## config.mk

```make
export PLATFORM = asap7
export DESIGN_NAME = regfile_2r1w_param
export DESIGN_NICKNAME = d
export VERILOG_FILES = /design/src/rtl/regfile_2r1w_param.sv
export SDC_FILE = /design/constraint.sdc
export NUM_CORES = 1
export LEC_CHECK = 0
export BUFFER_PORTS_ARGS = -buffer_cell BUFx2_ASAP7_75t_R
export CORE_MARGIN = 1.5
export CORE_UTILIZATION = 61
export CORNER = TC
export CTS_CLUSTER_SIZE = 12
export DETAILED_ROUTE_END_ITERATION = 16
export GPL_ROUTABILITY_DRIVEN = 0
export PLACE_DENSITY = 0.82
export SYNTH_ARGS = -nofsm -noshare
export SYNTH_HDL_FRONTEND = slang
export SYNTH_SLANG_ARGS = --single-unit
```

## constraint.sdc

```tcl
# times in ps, capacitances in fF
create_clock -name clk -period 290 [get_ports clk]
set_input_delay 29 -clock clk [delete_from_list [all_inputs] [get_ports clk]]
set_output_delay 29 -clock clk [all_outputs]
set_load 5 [all_outputs]
```

## src/rtl/regfile_2r1w_param.sv

```systemverilog
`timescale 1ns/1ps
`default_nettype none
// ============================================================================
//  Module   : regfile_2r1w_param
//  Purpose  : DEPTH x DATA_W register file, 2 registered read ports, 1 write
//             port, optional write bypass / hardwired zero entry, and a
//             one-entry-per-cycle clear sweep.
//  Revision : 1.0  initial release
// ============================================================================
module regfile_2r1w_param #(
    parameter int DATA_W   = 8,
    parameter int ADDR_W   = 3,
    parameter int ZERO_REG = 0,
    parameter int BYPASS   = 1
) (
    input  logic              clk,
    input  logic              rst_n,
    input  logic [ADDR_W-1:0] i_addr1,
    input  logic [ADDR_W-1:0] i_addr2,
    input  logic              i_rd,
    input  logic [ADDR_W-1:0] i_wr_addr,
    input  logic              i_wr,
    input  logic [DATA_W-1:0] i_data_in,
    input  logic              i_clr,
    output logic              o_busy,
    output logic [DATA_W-1:0] o_data_out1,
    output logic [DATA_W-1:0] o_data_out2
);

    localparam int DEPTH = 1 << ADDR_W;

    localparam logic [0:0] S_IDLE  = 1'b0;
    localparam logic [0:0] S_CLEAR = 1'b1;

    localparam logic [ADDR_W-1:0] C_LAST_ADDR = '1;

    logic [0:0]        r_state;
    logic [ADDR_W-1:0] r_cnt;
    logic [DATA_W-1:0] r_mem [DEPTH];
    logic [DATA_W-1:0] r_dout1;
    logic [DATA_W-1:0] r_dout2;

    logic              w_idle;
    logic              w_wr_en;
    logic              w_rd_en;
    logic [ADDR_W-1:0] w_raddr [2];
    logic [DATA_W-1:0] w_rdata [2];

    assign w_idle     = (r_state == S_IDLE);
    // A write to entry 0 is discarded when it is hardwired to zero, so it
    // must not be forwarded either.
    assign w_wr_en    = i_wr && w_idle && !((ZERO_REG != 0) && (i_wr_addr == '0));
    assign w_rd_en    = i_rd && w_idle;
    assign w_raddr[0] = i_addr1;
    assign w_raddr[1] = i_addr2;

    genvar gp;
    generate
        for (gp = 0; gp < 2; gp++) begin : g_rd_port
            assign w_rdata[gp] =
                ((ZERO_REG != 0) && (w_raddr[gp] == '0))                    ? '0 :
                ((BYPASS != 0) && w_wr_en && (w_raddr[gp] == i_wr_addr))    ? i_data_in :
                                                                              r_mem[w_raddr[gp]];
        end
    endgenerate

    always_ff @(posedge clk or negedge rst_n) begin
        if (!rst_n) begin
            r_state <= S_IDLE;
            r_cnt   <= '0;
            r_dout1 <= '0;
            r_dout2 <= '0;
            for (int i = 0; i < DEPTH; i++) begin
                r_mem[i] <= '0;
            end
        end else begin
            case (r_state)
                S_IDLE: begin
                    if (w_wr_en) begin
                        r_mem[i_wr_addr] <= i_data_in;
                    end
                    if (w_rd_en) begin
                        r_dout1 <= w_rdata[0];
                        r_dout2 <= w_rdata[1];
                    end
                    if (i_clr) begin
                        r_state <= S_CLEAR;
                    end
                end
                S_CLEAR: begin
                    r_mem[r_cnt] <= '0;
                    r_cnt        <= r_cnt + 1'b1;
                    if (r_cnt == C_LAST_ADDR) begin
                        r_state <= S_IDLE;
                    end
                end
                default: r_state <= S_IDLE;
            endcase
        end
    end

    assign o_busy      = (r_state == S_CLEAR);
    assign o_data_out1 = r_dout1;
    assign o_data_out2 = r_dout2;

endmodule
`default_nettype wire
```

==> metrics.txt, run 1 <==
status=complete, no violations; total power draw=1370 uW; Starting Density=between 60% and 70%; top-area cell type share of the netlist area=roughly two fifths; post-synthesis adder-cell area fraction=0%; synth unique cells=26; Layout Nets=~660; maximum vdd ir drop=around 8.5 mV; TNS Setup=0 ps; Core Rows=41; Synth warnings=1; Setup Viol. Count Final=0; min cycle time layout=between 200 and 250 ps; clock buffer depth=2; synth top area cells=DFFASRHQNx1 42%, AO22x2 11%, OA21x2 6.1%, AO221x1 6.1%, INVx1 5.3%; period utilisation layout=between 80% and 90%; WL M3=roughly 900 um; Final Util=68.80%; core area=123.7 sq um; Die Y=14.20 um; post-detailed-route via-to-cell ratio=7.688; CP peak stage delay=~64 ps; Arrival @ worst endpoint=214 ps; Simple-Gate Fraction of Synth Area=15.54%; crit-path leading delay family=buffers and inverters; Fin Clk Skew=3.736 ps; PwrDens=approximately 16000 nW/um^2; residual DRC count=0; wirelength, routed=1777 um; Boundary Pins=39; area grow syn2layout=11.20%; clock buffer count from CTS=9; CP required=between 200 and 300 ps; count leader, synth=INVx1; DP Worst Slack=50.10 ps; Die Area=201.7 sq um; Crit. End Element=output port; max_cap viols=0; Hold Vio Cnt, Final=0; Routed Antenna Nets=0; main combinational cell family by area after synthesis=compound AO/OA/AOI/OAI gates; top_reg_cell synth=DFFASRHQNx1; Worst Tran Pin Value=between 200 and 250 ps; Post-DP HPWL=roughly 1300 um; vias in the first global route=4994; Synth top cells by count=92 x INVx1, 84 x DFFASRHQNx1, 56 x AO22x2; RSZ-0062 raised after global routing=false; CP max stage cell=DFFASRHQNx1; CP Class=flip-flop to output port; post-synthesis cell area=between 70 and 80 sq um; port bufs=38; M4 Routed Length=234 um; share of cells above drive strength 1=between 30% and 40%; CP Buf/Inv Count=3; wl on M2=579 um; Skew-Pair Late Insertion Delay=roughly 64 ps; Mapped Avg Cell Area=0.1467 sq um; 1st-iter DRT viols=181; die span in x=between 10 and 15 um; routed vias=between 5k and 6k; Antenna Cells=0; gr ovfl total=0; Max-slew headroom=between 20% and 30%; Post-Synthesis Cells=between 500 and 600; CTS Root Cell=BUFx4; ys async rst share=between 90% and 100%; CTS tree=done; H-tree depth=3; first-pass GRT wire length=around 2700 um; Worst Slack Setup Final=47.25 ps; Slew Limit Fails=0; Min Hold Slack=5.127 ps; worst path cell trace=BUFx3, INVx2, BUFx2; CP max FO=7; drt pass-1 iters=4; FF+latch count, synth=84; FILL cells=~650; Sink Count=84; leakage power=0.05462 uW; register area share after synthesis=around two fifths; worst hold path class=input port to flip-flop; Synth area leader=DFFASRHQNx1; Compound-Gate Fraction of Synth Area=between 30% and 40%; total global-route track usage=between 10% and 20%; routed wire length per instance=2.465 um; xor/xnor share of the synthesized area=under 10%; largest net degree at the start of global routing=85; max frequency=a little over 4000 MHz; CP startpoint kind=flip-flop; clk slew on worst S/H paths=23 ps
-- final cells by class --
class / count / area (sq um) / share of cell area [%]
clock buffer: 13 / 1.210 / 1.421
timing repair buffer: 53 / 4.228 / 4.967
multi-input combinational: 309 / 37.53 / 44.08
tap: 82 / 2.391 / 2.809
sequential: 84 / 31.84 / 37.40
inverter: 96 / 4.257 / 5.001
tie: 84 / 3.674 / 4.316
-- state kept, by name (all words and copies together), names as in the netlist --
name and count:
o_data_out2 8, r_cnt 3, o_busy 1, o_data_out1 8
r_mem 64
-- per-stage QoR --
| step | cell area, sq um | std cells |
|---|---|---|
| floorplan | 80.19 | 605 |
| global placement | 83.49 | 702 |
| detailed placement | 83.49 | 702 |
| CTS | 84.84 | 717 |
| global route | 85.13 | 721 |
| finish | 85.13 | 721 |
-- worst min-delay path: stages --
cell and delay, ps:
BUFx2 29, AOI22x1 17, OAI21x1 8
-- layout by cell type, fill, tap and decap left out, drive strengths merged --
master / count
XNOR2: 6
NAND2: 37
OAI21: 7
DFFASRHQN: 84
AND5: 10
XOR2: 2
TIEHI: 84
INV: 96
OR3: 1
AO221: 32
BUF: 66
AO21: 29
OA21: 46
AO22: 64
AOI22: 16
OR2: 1
AND3: 4
AND2: 34
NOR2: 14
AND4: 6
-- power by group --
part	total (uW)	switching [uW]	internal, uW
clock network	176	107	69.5
logic	628	331	297
registers	566	111	454
-- worst paths after layout --
check	startpoint	endpoint	slack, ps	cells past startpoint
setup / recovery	o_busy	o_busy	47	3
hold / removal	i_data_in[4]	o_data_out2[4]	5	3
setup reg to reg	o_busy	o_data_out2[5]	47	6
hold reg to reg	o_data_out1[2]	o_data_out1[2]	69	3
max in group asynchronous	rst_n	r_mem[58]	200	4
min in group asynchronous	rst_n	o_data_out2[0]	5	4
-- kinds of logic after synthesis --
family,after synthesis
buffers and inverters,128
other,1
DFF,84
and+or+nand+nor,107
xor gates and xnor gates,8
AOI/OAI and AO/OA,194
-- repair_timing --
item / in CTS / in global routing
setup buffers: 0 / 0
hold endpoints to repair: 46 / 10
hold buffers: 2 / 4
resized for setup: 0 / 0
-- layer usage --
| metal | track usage (%) | share of wire [%] | vias up |
|---|---|---|---|
| M1 | - | - | 1959 |
| M2 | 25.50 | 33 | 3036 |
| M6 | 0 | 0.23 | 0 |
| M3 | 22.47 | 51 | 486 |
| M4 | 2.174 | 13 | 60 |
| M7 | 0 | 0 | - |
| M5 | 3.306 | 3.2 | 2 |
Note: power is estimated with default switching activity, not from simulation.
==> run 2, diff against run 1 <==
Settings changed: ABC_AREA set to 1, CORE_UTILIZATION 61 to 56, PLACE_DENSITY 0.82 to 0.79.
Clock period 290 ps to 200 ps, I/O delays scaled along.
==> run 2 against run 1 <==
Effect of this change:
- the flow now finishes with violations (negative setup slack)
- register-to-register slack lost 91 ps
- critical endpoint is now o_data_out1[6]
- design area grew 22%
- critical path type is now flip-flop to flip-flop
- wire length grew 19%
- largest power group unchanged
- worst hold slack lost 0.072 ps
- utilization grew 0.46 points
- sequential share of layout area shrank 6.7 points
- clock skew grew 0.48 ps
- final cell count grew 26%
- power grew 72%
==> metrics.txt, run 2 <==
top-area cell type share of the netlist area=37.35% (-4.2 points); routed wire length per instance=2.336 um (-5.2%); CTS Root Cell=BUFx4; Worst R2R Path Depth=6 (unchanged); Slew Limit Fails=0 (unchanged); commonest non-fill, non-tap cell in the layout=OAI21x1; Synth warnings=1 (unchanged); Die Area=235.3 sq um (+17%); first-pass GRT wire length=3261 um (+21%); 1st-iter DRT viols=119 (-34%); total power draw=2350 uW (+72%); gr ovfl total=0 (unchanged); period utilisation layout=122.0%; FF+latch count, synth=84 (unchanged); Mapped Avg Cell Area=0.1360 sq um (-7.3%); port bufs=38 (unchanged); Max-slew headroom=74.64% (+49 points); H-tree depth=3 (unchanged); CTS tree=done; Final Util=69.26% (+0.46 points); FILL cells=745 (+14%); clock buffer depth=2 (unchanged); worst hold path class=input port to asynchronous set/reset pin; share of cells above drive strength 1=22.64% (-13 points); Reg area=31.84 sq um (unchanged); failing checks=negative setup slack; Hold Vio Cnt, Final=0 (unchanged); ys async rst share=100.0% (unchanged); total global-route track usage=11.39% (+0.45 points); clk slew on worst S/H paths=25 ps (+2 ps); synth unique cells=26 (unchanged); top_reg_cell synth=DFFASRHQNx1; Finished Layout Cells=907 (+26%); status=finished with violations; CP required=248 ps (-13 ps); Die Y=15.34 um (+8.0%); number of flip-flops in the largest register=64 (unchanged); WL M3=1092 um (+21%); Crit. End Element=flip-flop; residual DRC count=0 (unchanged); Layout Nets=836 (+27%); max frequency=around 4100 MHz; Sink Count=84 (unchanged); count leader, synth=OAI21x1; Top reg by flops=r_mem; commonest non-fill, non-tap cells in the layout=153 x OAI21x1, 119 x NOR2x1, 84 x DFFASRHQNx1, 84 x TIEHIx1, 57 x BUFx3; M4 Routed Length=324 um (+38%); area grow syn2layout=21.51%; Post-DP HPWL=1598 um (+22%); routed vias=6498 (+17%); clock buffer count from CTS=9 (unchanged); vias in the first global route=6006 (+20%); CP startpoint kind=flip-flop; Skew-Pair Late Insertion Delay=66 ps (+2 ps); Worst Tran Pin Value=81.16 ps (-157.1 ps); drt pass-1 iters=3 (-1); Core Rows=45 (+9.8%); multi-input logic area=47.88 sq um (+28%); Boundary Pins=39 (unchanged); Starting Density=57.00% (-4.9 points); max_cap viols=0 (unchanged); post-detailed-route via-to-cell ratio=7.164 (-6.8%); core area=149.6 sq um (+21%); wl on M2=654 um (+13%); Synth top cells by count=153 x OAI21x1, 123 x NOR2x1, 84 x DFFASRHQNx1; min cycle time layout=about 240 ps; leakage power=0.07927 uW (+45%); RSZ-0062 raised after global routing=true; DP Worst Slack=-48.83 ps (-98.93 ps); Min Hold Slack=5.055 ps (-0.07202 ps); largest net degree at the start of global routing=25 (-71%); maximum vdd ir drop=7.335 mV (-14%); PwrDens=22680 nW/um^2 (+41%); synth top area cells=DFFASRHQNx1 37%, OAI21x1 21%, NOR2x1 13%, AOI21x1 6.7%, NAND2x1 5.8%; Fin Clk Skew=4.213 ps (+0.4773 ps); Routed Antenna Nets=0 (unchanged); Setup Viol. Count Final=83 (+83); die span in x=15.34 um (+8.0%); Post-Synthesis Cells=627 (+20%); post-synthesis cell area=85.26 sq um (+11%); wirelength, routed=2119 um (+19%); CP max FO=8 (+1); Antenna Cells=0 (unchanged); Arrival @ worst endpoint=292 ps (+78 ps); CP Class=flip-flop to flip-flop; register area share after synthesis=37.35% (-4.2 points); Synth area leader=DFFASRHQNx1; Worst Slack Setup Final=-44.10 ps (-91.34 ps); dpl cells=869 (+24%)
[run 2: cell count changes after synthesis, sizes merged, moves of 10 or more]
cell | before | now
NAND2 | 37 | 61
AO221 | 32 | 0
OAI21 | 7 | 153
NOR2 | 14 | 124
AND2 | 34 | 10
AOI22 | 16 | 0
AO21 | 29 | 7
INV | 96 | 60
OAI22 | 0 | 16
AOI21 | 0 | 49
OA21 | 46 | 2
AND5 | 10 | 0
AO22 | 64 | 1
[run 2: stage by stage]
step / setup TNS (ps) / area (sq um)
after floorplan: -2288 / 89.40
after global placement: -2819 / 98.98
after detailed placement: -3030 / 98.98
after CTS: -2726 / 102.7
after global routing: -3488 / 103.6
final: -2852 / 103.6
[run 2: layout make-up]
class / count / area share [%]
clock buffers: 14 / 1.717
inverters: 60 / 2.632
multi-input cells: 442 / 46.21
flip-flops and latches: 84 / 30.73
well taps: 90 / 2.533
tie cells: 84 / 3.546
repair buffers: 133 / 12.62
[run 2: report_power, final]
group	switching (uW)	total (uW)	internal, uW
sequential	220	889	669
combinational	648	1130	482
clock	166	331	165
[run 2: what timing repair did]
item	4_1_cts	5_1_grt
gates resized for setup	9	19
endpoints found under the hold margin	61	0
pin swaps	13	19
setup buffers	6	7
hold buffers	13	0
setup endpoints to repair	82	95
[run 2: cell families (layout without fill, tap and decap cells)]
group                  Yosys count  count (layout)  share of synthesized area (%)
AO/OA/AOI/OAI                  228             228                          31.48
XOR/XNOR                         5               5                         0.9405
buffers and inverters          100             207                          7.131
flip-flops                      84              84                          37.35
other                            1              84                        0.05130
AND/OR/NAND/NOR                209             209                          23.05
[run 2: path summary, 6_finish.rpt]
check | startpoint | end | slack (ps)
min reg2reg | r_mem[62] | r_mem[62] | 58
max reg2reg | o_busy | o_data_out1[6] | -44
max in group asynchronous | rst_n | o_data_out1[7] | 154
min | rst_n | o_data_out1[0] | 5
min in group clk | i_clr | o_busy | 10
max | o_busy | o_data_out1[6] | -44
[run 2: critical path, cell delays in order, from the launching register on]
cell and delay, ps:
DFFASRHQNx1 79, AND2x4 36, NAND2x2 13, NOR2x1 16, NAND2x2 37, OAI21x1 23, AOI21x1 15
[run 2: layer usage]
metal / vias up / share of wire, % / track usage (%)
M1: 2329 / - / -
M2: 3613 / 31 / 25.56
M3: 514 / 52 / 23.93
M4: 42 / 15 / 3.173
M5: 0 / 2.3 / 2.587
M6: 0 / 0 / 0
M7: - / 0 / 0
==> run 3, diff against run 2 <==
Settings changed: CORE_MARGIN 1.5 to unset.
==> run 3 against run 2 <==
Effect of this change:
- the flow still finishes with violations (negative setup slack)
- largest power group unchanged
- clock-buffer cell count decreased by 1
- first-iteration DRC count down 33%
- sequential share of layout area is 0.77 points higher
- flip-flop and latch count stayed put
- worst hold slack worse by 1.2 ps
- sequential power rose by 1%
- die area shrank 13%
- via count is 2.9% lower
- clock power shrank 6%
- utilization fell by 1.7 points
- power fell by 2.0%
- setup slack better by 7.1 ps
==> metrics.txt, run 3 (synthesis results as in run 2) <==
Routed Antenna Nets=0 (unchanged); clk slew on worst S/H paths=26 ps (about the same); port bufs=38 (unchanged); max frequency=4220 MHz (+3.0%); CP startpoint=o_busy; commonest non-fill, non-tap cell in the layout=OAI21x1; combinational share of power=47.4% (-0.7 points); largest net degree at the start of global routing=85 (+240%); core area=149.6 sq um (unchanged); wirelength, routed=2014 um (-5.0%); WL M3=1039 um (-4.9%); Worst Slack Setup Final=-36.95 ps (+7.145 ps); area grow syn2layout=18.55%; 1st-iter DRT viols=80 (-33%); RSZ-0062 raised after global routing=true; worst reg2reg startpoint=o_busy; FILL cells=739 (-0.81%); CP required=259 ps (+11 ps); Fin Clk Skew=4.349 ps (+0.1357 ps); Clock Power Share=13.6% (-0.5 points); routed vias=6310 (-2.9%); CTS tree=done; CP Class=flip-flop to flip-flop; die span in x=14.34 um (-6.5%); gr ovfl total=0 (unchanged); switch share=44.95% (+0.96 points); post-detailed-route via-to-cell ratio=7.098 (-0.93%); Die Y=14.34 um (-6.5%); H-tree depth=3 (unchanged); Max-slew headroom=46.79% (-28 points); Worst Tran Pin Value=170.3 ps (+89.10 ps); max_cap viols=0 (unchanged); number of flip-flops in the largest register=64 (unchanged); crit-path leading delay family=buffers and inverters; Final Util=67.57% (-1.7 points); Layout Cell Area excl Fill=101.1 sq um (-2.4%); CP max stage cell=DFFASRHQNx1; Setup Viol. Count Final=83 (unchanged); clock buffer depth=2 (unchanged); CP startpoint kind=flip-flop; worst path cell trace=BUFx3, BUFx4f, OR3x1, OAI21x1, BUFx6f, OAI22x1; clock buffer count from CTS=9 (unchanged); Core Rows=45 (unchanged); Starting Density=57.00% (unchanged); worst hold path class=input port to asynchronous set/reset pin; routed wire length per instance=2.265 um (-3.0%); M4 Routed Length=233 um (-28%); Post-DP HPWL=1495 um (-6.4%); Int Power=1267 uW (-3.7%); wl on M2=694 um (+6.1%); Hold Vio Cnt, Final=0 (unchanged); Antenna Cells=0 (unchanged); maximum vdd ir drop=5.628 mV (-23%); status=finished with violations; Boundary Pins=39 (unchanged); net switching power=1034 uW (about the same); CP max FO=8 (unchanged); Reg area=31.84 sq um (unchanged); failing checks=negative setup slack; Arrival @ worst endpoint=296 ps (+4 ps); multi-input logic area=47.82 sq um (-0.12%); Reg power frac=39.1% (+1.3 points); drt pass-1 iters=4 (+1); leakage power=0.07462 uW (-5.9%); first-pass GRT wire length=3166 um (-2.9%); vias in the first global route=5852 (-2.6%); total power draw=2301 uW (-2.0%); Sink Count=84 (unchanged); Crit. End Element=flip-flop; commonest non-fill, non-tap cells in the layout=153 x OAI21x1, 118 x NOR2x1, 84 x DFFASRHQNx1, 84 x TIEHIx1, 55 x NAND2x1; Die Area=205.6 sq um (-13%); total global-route track usage=12.40% (+1.0 points); CP peak stage delay=78 ps (-2 ps); residual DRC count=0 (unchanged); min cycle time layout=237.0 ps (-7.145 ps); CTS Root Cell=BUFx4; PwrDens=22770 nW/um^2 (+0.39%); Top reg by flops=r_mem; period utilisation layout=118.5% (-3.6 points); Post-DP Area=96.91 sq um (-2.1%); Slew Limit Fails=0 (unchanged); CP Buf/Inv Count=3 (+3); share of cells above drive strength 1=21.03% (-1.6 points); Skew-Pair Late Insertion Delay=66 ps (about the same); Layout Nets=816 (-2.4%)
==> run 3: cell count changes in the layout (fill, tap and decap cells not counted), moves of 2 or more <==
cell    before  now
BUFx6f      35   19
AO21x1       6    4
BUFx3       57   53
AO21x2       1    3
BUFx2       42   40
INVx3        1    4
==> run 3: metal layers <==
metal / part of all wire, % / track usage [%] / vias up
M2: 34 / 29.35 / 3527
M5: 1.9 / 2.777 / 5
M3: 52 / 25.67 / 436
M7: 0.30 / 0.3035 / -
M6: 0 / 0 / 5
M1: - / - / 2292
M4: 12 / 2.284 / 45
==> run 3: stage by stage <==
step                setup TNS, ps  hold WS (ps)  setup slack, ps  std cells
floorplan                   -2288        -1.163           -41.83        710
global route                -3258         3.033           -45.08        889
finish                      -2627         3.837           -36.95        889
CTS                         -2488         5.709           -36.14        881
detailed placement          -2816         47.76           -44.66        850
global placement            -2611         48.08           -41.79        850
==> run 3: path summary, 6_finish.rpt <==
check                      cells past startpoint             end  slack [ps]
setup / recovery                               6       r_mem[33]         -37
hold / removal                                 4  o_data_out1[6]           4
setup reg to reg                               6       r_mem[33]         -37
hold reg to reg                                1       r_mem[30]          57
max in group asynchronous                      4       r_mem[50]         139
min in group clk                               4          o_busy           8
==> run 3: area by class of cell <==
type	instances	area share, %
Clock buffer	13	1.457
Clock inverter	3	0.2164
Inverter	60	2.697
Multi-Input combinational cell	442	47.31
Sequential cell	84	31.50
Tap cell	90	2.596
Tie cell	84	3.635
Timing Repair Buffer	113	10.59
==> run 3: what timing repair did <==
action,in CTS,in global routing
hold endpoints to repair,118,0
gates resized for setup,10,16
setup buffers,3,8
hold buffers,12,0
setup endpoints to repair,82,96
pin swaps,3,14
==> run 3: power groups by stage <==
stage | registers [uW] | clock network [uW] | logic, uW
after detailed placement | 910 | 0 | 1010
after global placement | 905 | 0 | 998
after floorplan | 871 | 0 | 817
after CTS | 898 | 312 | 1040
final | 899 | 312 | 1090
after global routing | 909 | 327 | 1140
==> run 3: tightest hold or removal path: cells and delay by family <==
kind / cells / cell delay [ps]
buf+inv: 4 / 88
